===== src/rtl/div_unit.sv =====
// -----------------------------------------------------------------------------
// div_unit
//   Iterative radix-2 restoring divider for RV32M DIV / DIVU / REM / REMU.
//   Sits beside the EX-stage ALU: a one-cycle start request is accepted in
//   IDLE, the unit stays busy while it iterates (one quotient bit per cycle),
//   and the registered result is presented with a one-cycle done pulse.
//   Divide-by-zero and signed overflow are resolved at accept time and skip
//   the iteration entirely.
//
// Ports
//   i_clk      clock, all state updates on the rising edge
//   i_rst_n    synchronous active-low reset
//   i_start    request strobe, only honoured in IDLE
//   i_select   operation: 00 DIV, 01 DIVU, 10 REM, 11 REMU
//   i_data1    dividend, sampled with i_start
//   i_data2    divisor, sampled with i_start
//   o_busy     high whenever the unit is not IDLE
//   o_done     one-cycle pulse, o_result valid in this cycle
//   o_result   quotient or remainder, held until the next accepted request
// -----------------------------------------------------------------------------
module div_unit #(
  parameter int XLEN = 32
) (
  input  logic            i_clk,
  input  logic            i_rst_n,
  input  logic            i_start,
  input  logic [1:0]      i_select,
  input  logic [XLEN-1:0] i_data1,
  input  logic [XLEN-1:0] i_data2,
  output logic            o_busy,
  output logic            o_done,
  output logic [XLEN-1:0] o_result
);

  localparam int CW = $clog2(XLEN);

  typedef enum logic [1:0] {
    S_IDLE   = 2'd0,
    S_CALC   = 2'd1,
    S_FINISH = 2'd2
  } state_t;

  state_t          r_state;
  logic [1:0]      r_sel;
  logic            r_qneg;
  logic            r_rneg;
  // The partial remainder is always smaller than the divisor after each
  // restoring step, so its 33rd bit is never set once stored; only the trial
  // subtraction needs the extra bit to carry the sign.
  logic [XLEN-1:0] r_rem;
  logic [XLEN-1:0] r_quo;
  logic [XLEN-1:0] r_div;
  logic [CW-1:0]   r_cnt;
  logic            r_busy;
  logic            r_done;
  logic [XLEN-1:0] r_result;

  // select[1] picks the remainder, select[0] marks the unsigned variants
  logic            w_is_rem;
  logic            w_is_signed;
  logic [XLEN-1:0] w_dvd_mag;
  logic [XLEN-1:0] w_div_mag;
  logic            w_div_zero;
  logic            w_overflow;
  logic [XLEN:0]   w_shifted;
  logic [XLEN:0]   w_trial;
  logic            w_trial_neg;
  logic [XLEN-1:0] w_rem_nxt;
  logic [XLEN-1:0] w_quo_nxt;
  logic [XLEN-1:0] w_quo_final;
  logic [XLEN-1:0] w_rem_final;

  localparam logic [XLEN-1:0] MIN_NEG = {1'b1, {(XLEN-1){1'b0}}};

  function automatic logic [XLEN-1:0] magnitude(input logic [XLEN-1:0] v,
                                                input logic            is_signed);
    return (is_signed && v[XLEN-1]) ? (~v + 1'b1) : v;
  endfunction

  assign w_is_rem    = i_select[1];
  assign w_is_signed = ~i_select[0];
  assign w_dvd_mag   = magnitude(i_data1, w_is_signed);
  assign w_div_mag   = magnitude(i_data2, w_is_signed);
  assign w_div_zero  = (i_data2 == '0);
  assign w_overflow  = w_is_signed && (i_data1 == MIN_NEG) && (i_data2 == '1);

  // One restoring step: bring down the next dividend bit and try to subtract.
  // A set sign bit in the trial means the divisor did not fit.
  assign w_shifted   = {1'b0, r_rem, r_quo[XLEN-1]};
  assign w_trial     = w_shifted - {1'b0, r_div};
  assign w_trial_neg = w_trial[XLEN];
  assign w_rem_nxt   = w_trial_neg ? w_shifted[XLEN-1:0] : w_trial[XLEN-1:0];
  assign w_quo_nxt   = {r_quo[XLEN-2:0], ~w_trial_neg};

  // Sign fix-up: quotient truncates toward zero, remainder follows dividend
  assign w_quo_final = r_qneg ? (~w_quo_nxt + 1'b1) : w_quo_nxt;
  assign w_rem_final = r_rneg ? (~w_rem_nxt + 1'b1) : w_rem_nxt;

  // NOTE: all state below is updated with non-blocking assignments so every
  // register samples the pre-edge values of the others, exactly like flops.
  always_ff @(posedge i_clk) begin
    if (!i_rst_n) begin
      r_state  <= S_IDLE;
      r_sel    <= '0;
      r_qneg   <= 1'b0;
      r_rneg   <= 1'b0;
      r_rem    <= '0;
      r_quo    <= '0;
      r_div    <= '0;
      r_cnt    <= '0;
      r_busy   <= 1'b0;
      r_done   <= 1'b0;
      r_result <= '0;
    end else begin
      unique case (r_state)
        S_IDLE: begin
          r_done <= 1'b0;
          if (i_start) begin
            r_sel  <= i_select;
            r_qneg <= w_is_signed & (i_data1[XLEN-1] ^ i_data2[XLEN-1]);
            r_rneg <= w_is_signed & i_data1[XLEN-1];
            r_rem  <= '0;
            r_quo  <= w_dvd_mag;
            r_div  <= w_div_mag;
            r_cnt  <= CW'(XLEN - 1);
            r_busy <= 1'b1;
            if (w_div_zero) begin
              r_result <= w_is_rem ? i_data1 : '1;
              r_done   <= 1'b1;
              r_state  <= S_FINISH;
            end else if (w_overflow) begin
              r_result <= w_is_rem ? '0 : MIN_NEG;
              r_done   <= 1'b1;
              r_state  <= S_FINISH;
            end else begin
              r_state  <= S_CALC;
            end
          end
        end

        S_CALC: begin
          r_rem <= w_rem_nxt;
          r_quo <= w_quo_nxt;
          r_cnt <= r_cnt - 1'b1;
          // Last bit: the result is formed from this step's next values so it
          // is already registered when DONE rises in FINISH.
          if (r_cnt == '0) begin
            r_result <= r_sel[1] ? w_rem_final : w_quo_final;
            r_done   <= 1'b1;
            r_state  <= S_FINISH;
          end
        end

        S_FINISH: begin
          r_done  <= 1'b0;
          r_busy  <= 1'b0;
          r_state <= S_IDLE;
        end

        default: begin
          r_done  <= 1'b0;
          r_busy  <= 1'b0;
          r_state <= S_IDLE;
        end
      endcase
    end
  end

  assign o_busy   = r_busy;
  assign o_done   = r_done;
  assign o_result = r_result;

endmodule


===== config.mk =====
export PLATFORM = ihp-sg13g2
export DESIGN_NAME = div_unit
export DESIGN_NICKNAME = d
export VERILOG_FILES = /design/src/rtl/div_unit.sv
export SDC_FILE = /design/constraint.sdc
export NUM_CORES = 1
export LEC_CHECK = 0
export BUFFER_PORTS_ARGS = -buffer_cell sg13g2_buf_2
export CORE_ASPECT_RATIO = 0.5
export CORE_MARGIN = 20
export CORE_UTILIZATION = 68
export CTS_CLUSTER_SIZE = 7
export DETAILED_ROUTE_END_ITERATION = 7
export PLACE_DENSITY = 0.93
export SYNTH_ARGS = -nofsm -noshare
export SYNTH_HDL_FRONTEND = slang
export SYNTH_SLANG_ARGS = --single-unit

===== constraint.sdc =====
create_clock -name i_clk -period 7.39 [get_ports i_clk]
set_input_delay 1.478 -clock i_clk [delete_from_list [all_inputs] [get_ports i_clk]]
set_output_delay 1.478 -clock i_clk [all_outputs]
set_load 0.02 [all_outputs]

# Word-level counts from Yosys, hierarchy flattened
# Cells that the tools add are included.
# op_classes
n_addsub	6
eq_ne	6
n_mux	31
bitwise	10
reduce_logical	13
# ops
operator	count
32-bit 2-to-1 mux	14
32-bit case mux with 2 select lines	3
32-bit by 1-bit adder with 32-bit output, second input constant	4
32-bit inverter	4
32-bit equality test, second input constant	2
33-bit by 32-bit subtractor with 33-bit output	1
32-bit logical NOT	1
5-bit case mux with 2 select lines	1
2-bit 2-to-1 mux	4
2-bit AND reduction	4
5-bit logical NOT	1
1-bit 2-to-1 mux	5
5-bit 2-to-1 mux	1
5-bit by 1-bit subtractor with 5-bit output, second input constant	1
1-bit logical AND	4
2-bit != test, second input constant	2
1-bit case mux with 2 select lines	2
2-bit case mux with 2 select lines	1
4-bit AND reduction	1
3-bit != test, second input constant	1
1-bit inverter	3
1-bit AND	2
2-bit by 1-bit equality test with 1-bit output, second input constant	1
2-bit logical NOT	1
2 further kinds	2
# word_totals
ff_bits	141
inputBits	69
out_inout_bits	34
wordCells	77

# Depth between registers and ports, before layout
# logic_depth
depth_word	8
mapped_depth	25
depth_no_buf	16

# Least setup slack after synthesis
# OpenSTA, ideal clock, no wires.
# synth_timing
kind	input to register
from	input port i_data1[0]
to	register r_result[30], in the netlist o_result[30]
setup_ns	0.127
arrival_ns	4.064
required_ns	7.263
setup_slack_ns	3.200
path_stages	22
path_buffers	6
path_cell_list	buf_8 -> or4_1 -> buf_4 -> nor4_2 -> nand4_1 -> nor4_2 -> nand3_1 -> or4_1 -> buf_4 -> or3_1 -> buf_4 -> or4_1 -> buf_4 -> or3_1 -> nor4_2 -> a21oi_2 -> nand2b_2 -> a21o_1 -> buf_4 -> a221oi_1 -> a21o_1 -> a21oi_1
# synth_between
elab_chain_len	5
# synth_lines
item	line_no	rtl
from (decl)	28	input logic [XLEN-1:0] i_data1,
32-bit equality test	85	assign w_overflow = w_is_signed && (i_data1 == MIN_NEG) && (i_data2 == '1);
1-bit logical AND (2 in series)	85	
3-bit != test (no source line)	--	
4-bit AND reduction (no source line)	--	
to (signal assigned)	128	r_result <= w_is_rem ? i_data1 : '1;
to (signal assigned)	132	r_result <= w_is_rem ? '0 : MIN_NEG;
to (signal assigned)	148	r_result <= r_sel[1] ? w_rem_final : w_quo_final;
to (decl)	56	logic [XLEN-1:0] r_result;
# No other way between the ends.
# A chain may end at the register's enable or synchronous reset.

# Final worst setup path
# layout_timing
from	input port i_data2[0]
to	register r_result[18], in the netlist o_result[18]
# layout_between
elab_chain_len	4
elab_cells_between_ends	8
classes_between	eq/ne (2); mux (3); reduce/logical (3)
# layout_lines
item	line_no	rtl
from (decl)	29	input logic [XLEN-1:0] i_data2,
32-bit equality test / 32-bit logical NOT (equally long branches)	85, 84	
1-bit logical AND / 32-bit 2-to-1 mux (equally long branches)	85, 127	
3-bit != test (no source line) / 32-bit 2-to-1 mux (equally long branches)	--	
4-bit AND reduction (no source line) / 32-bit case mux with 2 select lines (equally long branches)	--	
# Parallel ways exist; a longest one is shown, timed or not. The select of a mux whose other input is x is not followed.

==> metrics.txt <==
# diodes=0; cell mode on critical path=buf_1; hold depth=2; RSZ-0062 raised after global routing=no; GP Congestion=between 0.5 and 0.6; Via density=6.88; max-slew headroom at the worst pin=76.3%; top cells by area, synth=dfrbpq_1, xnor2_1, buf_1; # clock sinks=140; drt total wl=59,200 um; clock latency on the worst-skew pair=380 ps; maximum clock insertion buffer count=3; chip height=172 um; Power Total=between 5 and 6 mW; Setup TNS=0 ps; max-fanout violation count=1; post-cts sizing count=0; Slew Limit Fails=0; # Max-Cap Violations=0; Max Clk Rate=202 MHz; final period utilization=between 60% and 70%; Top delay family on crit path=simple AND/OR/NAND/NOR gates; synth unique cells=36; Reg clk slew, reported paths=20 ps; P_leak=660 nW; Worst Hold Endpoint=o_result[16]; Detailed Place HPWL=43,100 um; Reg-to-Reg Start=r_quo[31]; Post-CTS Setup Inserts=0; Area growth, synth to finish=9.37%; # rows=34; Final Hold Viols=0; worst-path fanout max=8; hold_buf cts=0; setup ws final=2430 ps; Core Util, Final=76.6%; largest net degree at the start of global routing=17; #FFs+latches synth=140; drt wl/cell=28.7 um; clock tree root driver cell=buf_8; number of global-route vias before repair=13,400; CTS tree=built; Primary FF master, synth=dfrbpq_1; power per cell area=~220 nW/um^2; Min-Delay Startpoint=o_result[16]; starting density of the core=70.0%; Final min period=4960 ps; CP cell instances=buf_2 > nor4_2 > and4_1 > nand4_1 > nor4_2 > nand3b_1 > nor4_2 > nor2b_1 > nand2b_1 > nor2_1 > and2_1 > a21oi_2 > nand2b_2 > a21oi_2 > buf_1 > buf_1 > buf_1 > buf_1 > buf_1 > o21ai_1 > a21oi_1; I/O pin total=between 100 and 150; Worst path slowest cell=nand3b_1; drc violations=0; Critical R2R Capture=o_result[27]; cell area after synthesis=23,700 sq um; DRT Pass-1 Iters=6; count of warnings emitted by yosys=1; failing checks=fanout limit; final net count=between 2,000 and 2,500; initial antenna violation count=0; Critical Path Source Type=input port; crit path capture type=flip-flop; GRT Overall Usage=14.8%; crit path DAT=around 5200 ps; highest cell delay on the worst timing path=between 300 and 400 ps; Post-Synthesis Cells=1,899; synth cell count leaders=buf_1, nor2_1, nand2_1; die area=52,300 sq um; Initial DRC Count=between 1,000 and 1,500; Mean Syn Cell Area=about 12 sq um; CP Buf/Inv Count=6; status=finished, violations left; Setup CP Type=input port to flip-flop; first-pass GRT wire length=roughly 92,000 um; Slew @ Worst Pin=approximately 590 ps; CTS buffer count=49; Worst EP required=7630 ps; cell taking the most area after synthesis=dfrbpq_1; Worst Reg-to-Reg Cells=18; hold slack=roughly 310 ps; gr ovfl total=0; Setup-failing EPs final=0; die boundary width=roughly 300 um; share of cells above drive strength 1=approximately 8%; Tap Cells=0; Worst VDD drop=0.00761 V; Seq/Total Area, Yosys=between 20% and 30%; Worst Skew=12.6 ps; antenna-violating nets left=0; dpl ws=2270 ps; r2r setup slk=2730 ps; Port Buffers=102; via count=between 10,000 and 15,000; core area=33,900 sq um; count leader, synth=buf_1; HP Class=flip-flop to flip-flop; H-tree Lvls=5; Synth top area share=28.9%
[worst max-delay path by stage]
| stage | startpoint | slack [ps] | to | cells past startpoint |
|---|---|---|---|---|
| 2_1_floorplan | i_data1[0] | 3200 | o_result[30] | 22 |
| 6_report | i_data2[0] | 2430 | o_result[18] | 21 |
| 3_3_place_gp | i_data1[0] | 2440 | o_result[11] | 21 |
| 4_1_cts | i_data2[0] | 2590 | o_result[18] | 21 |
| 3_5_place_dp | i_data1[0] | 2270 | o_result[18] | 21 |
| 5_1_grt | i_data2[0] | 2200 | o_result[18] | 21 |
[worst min-delay path, cell delays in order (launching register included)]
cell,delay (ps)
dfrbpq_1,170
nor2_1,60
nor3_1,40
[metal layers]
metal | wire, um | track usage, %
Metal4 | 6410 | 1.85
Metal3 | 25900 | 22.9
Metal2 | 26500 | 36.2
Metal5 | 308 | 0.0843
[flip-flops by register name, summed over array words and instances, names as in the netlist]
name,flops
o_result,32
r_div,32
r_quo,32
r_rem,32
r_cnt,5
r_state,2
o_busy,1
o_done,1
r_qneg,1
r_rneg,1
r_sel,1
[layout by cell type, fill, tap and decap left out, types with 38 or more instances in the layout]
| cell | instances |
|---|---|
| nor2_1 | 211 |
| nand2_1 | 173 |
| o21ai_1 | 148 |
| a21oi_1 | 141 |
| dfrbpq_1 | 140 |
| tiehi | 140 |
| buf_1 | 134 |
| xnor2_1 | 122 |
| buf_2 | 102 |
| nor3_1 | 83 |
| a22oi_1 | 76 |
| inv_1 | 70 |
| nand2b_1 | 70 |
| nor2b_1 | 54 |
| xor2_1 | 53 |
| nand3_1 | 38 |
[stage by stage]
stage | cells | instance area, sq um
3_5_place_dp | 2004 | 24400
2_1_floorplan | 2038 | 24700
6_report | 2065 | 25900
3_3_place_gp | 2004 | 24400
5_1_grt | 2065 | 25900
4_1_cts | 2065 | 25900
[cell type report]
| type | instances | area, sq um |
|---|---|---|
| Clock inverter | 12 | 65.3 |
| Tie cell | 140 | 1020 |
| Timing Repair Buffer | 236 | 1900 |
| Sequential cell | 140 | 6860 |
| Inverter | 58 | 316 |
| Fill cell | 1440 | 7940 |
| Multi-Input combinational cell | 1430 | 14300 |
| Clock buffer | 49 | 1500 |
[power breakdown]
| group | switching [mW] | internal, mW |
|---|---|---|
| combinational | 2.19 | 1.20 |
| sequential | 0.0925 | 1.16 |
| clock | 0.313 | 0.647 |
[logic make-up (layout without fill, tap and decap cells)]
| kind of cell | count (synthesis) | in the layout | synth area share [%] |
|---|---|---|---|
| other | 1 | 140 | 0.0306 |
| and+or+nand+nor | 836 | 836 | 31.6 |
| muxes | 7 | 7 | 0.536 |
| DFF | 140 | 140 | 28.9 |
| buffers and inverters | 328 | 355 | 10.8 |
| xor gates and xnor gates | 175 | 175 | 10.7 |
| AOI/OAI and AO/OA | 412 | 412 | 17.3 |
Power figures use the tool's default switching activity.
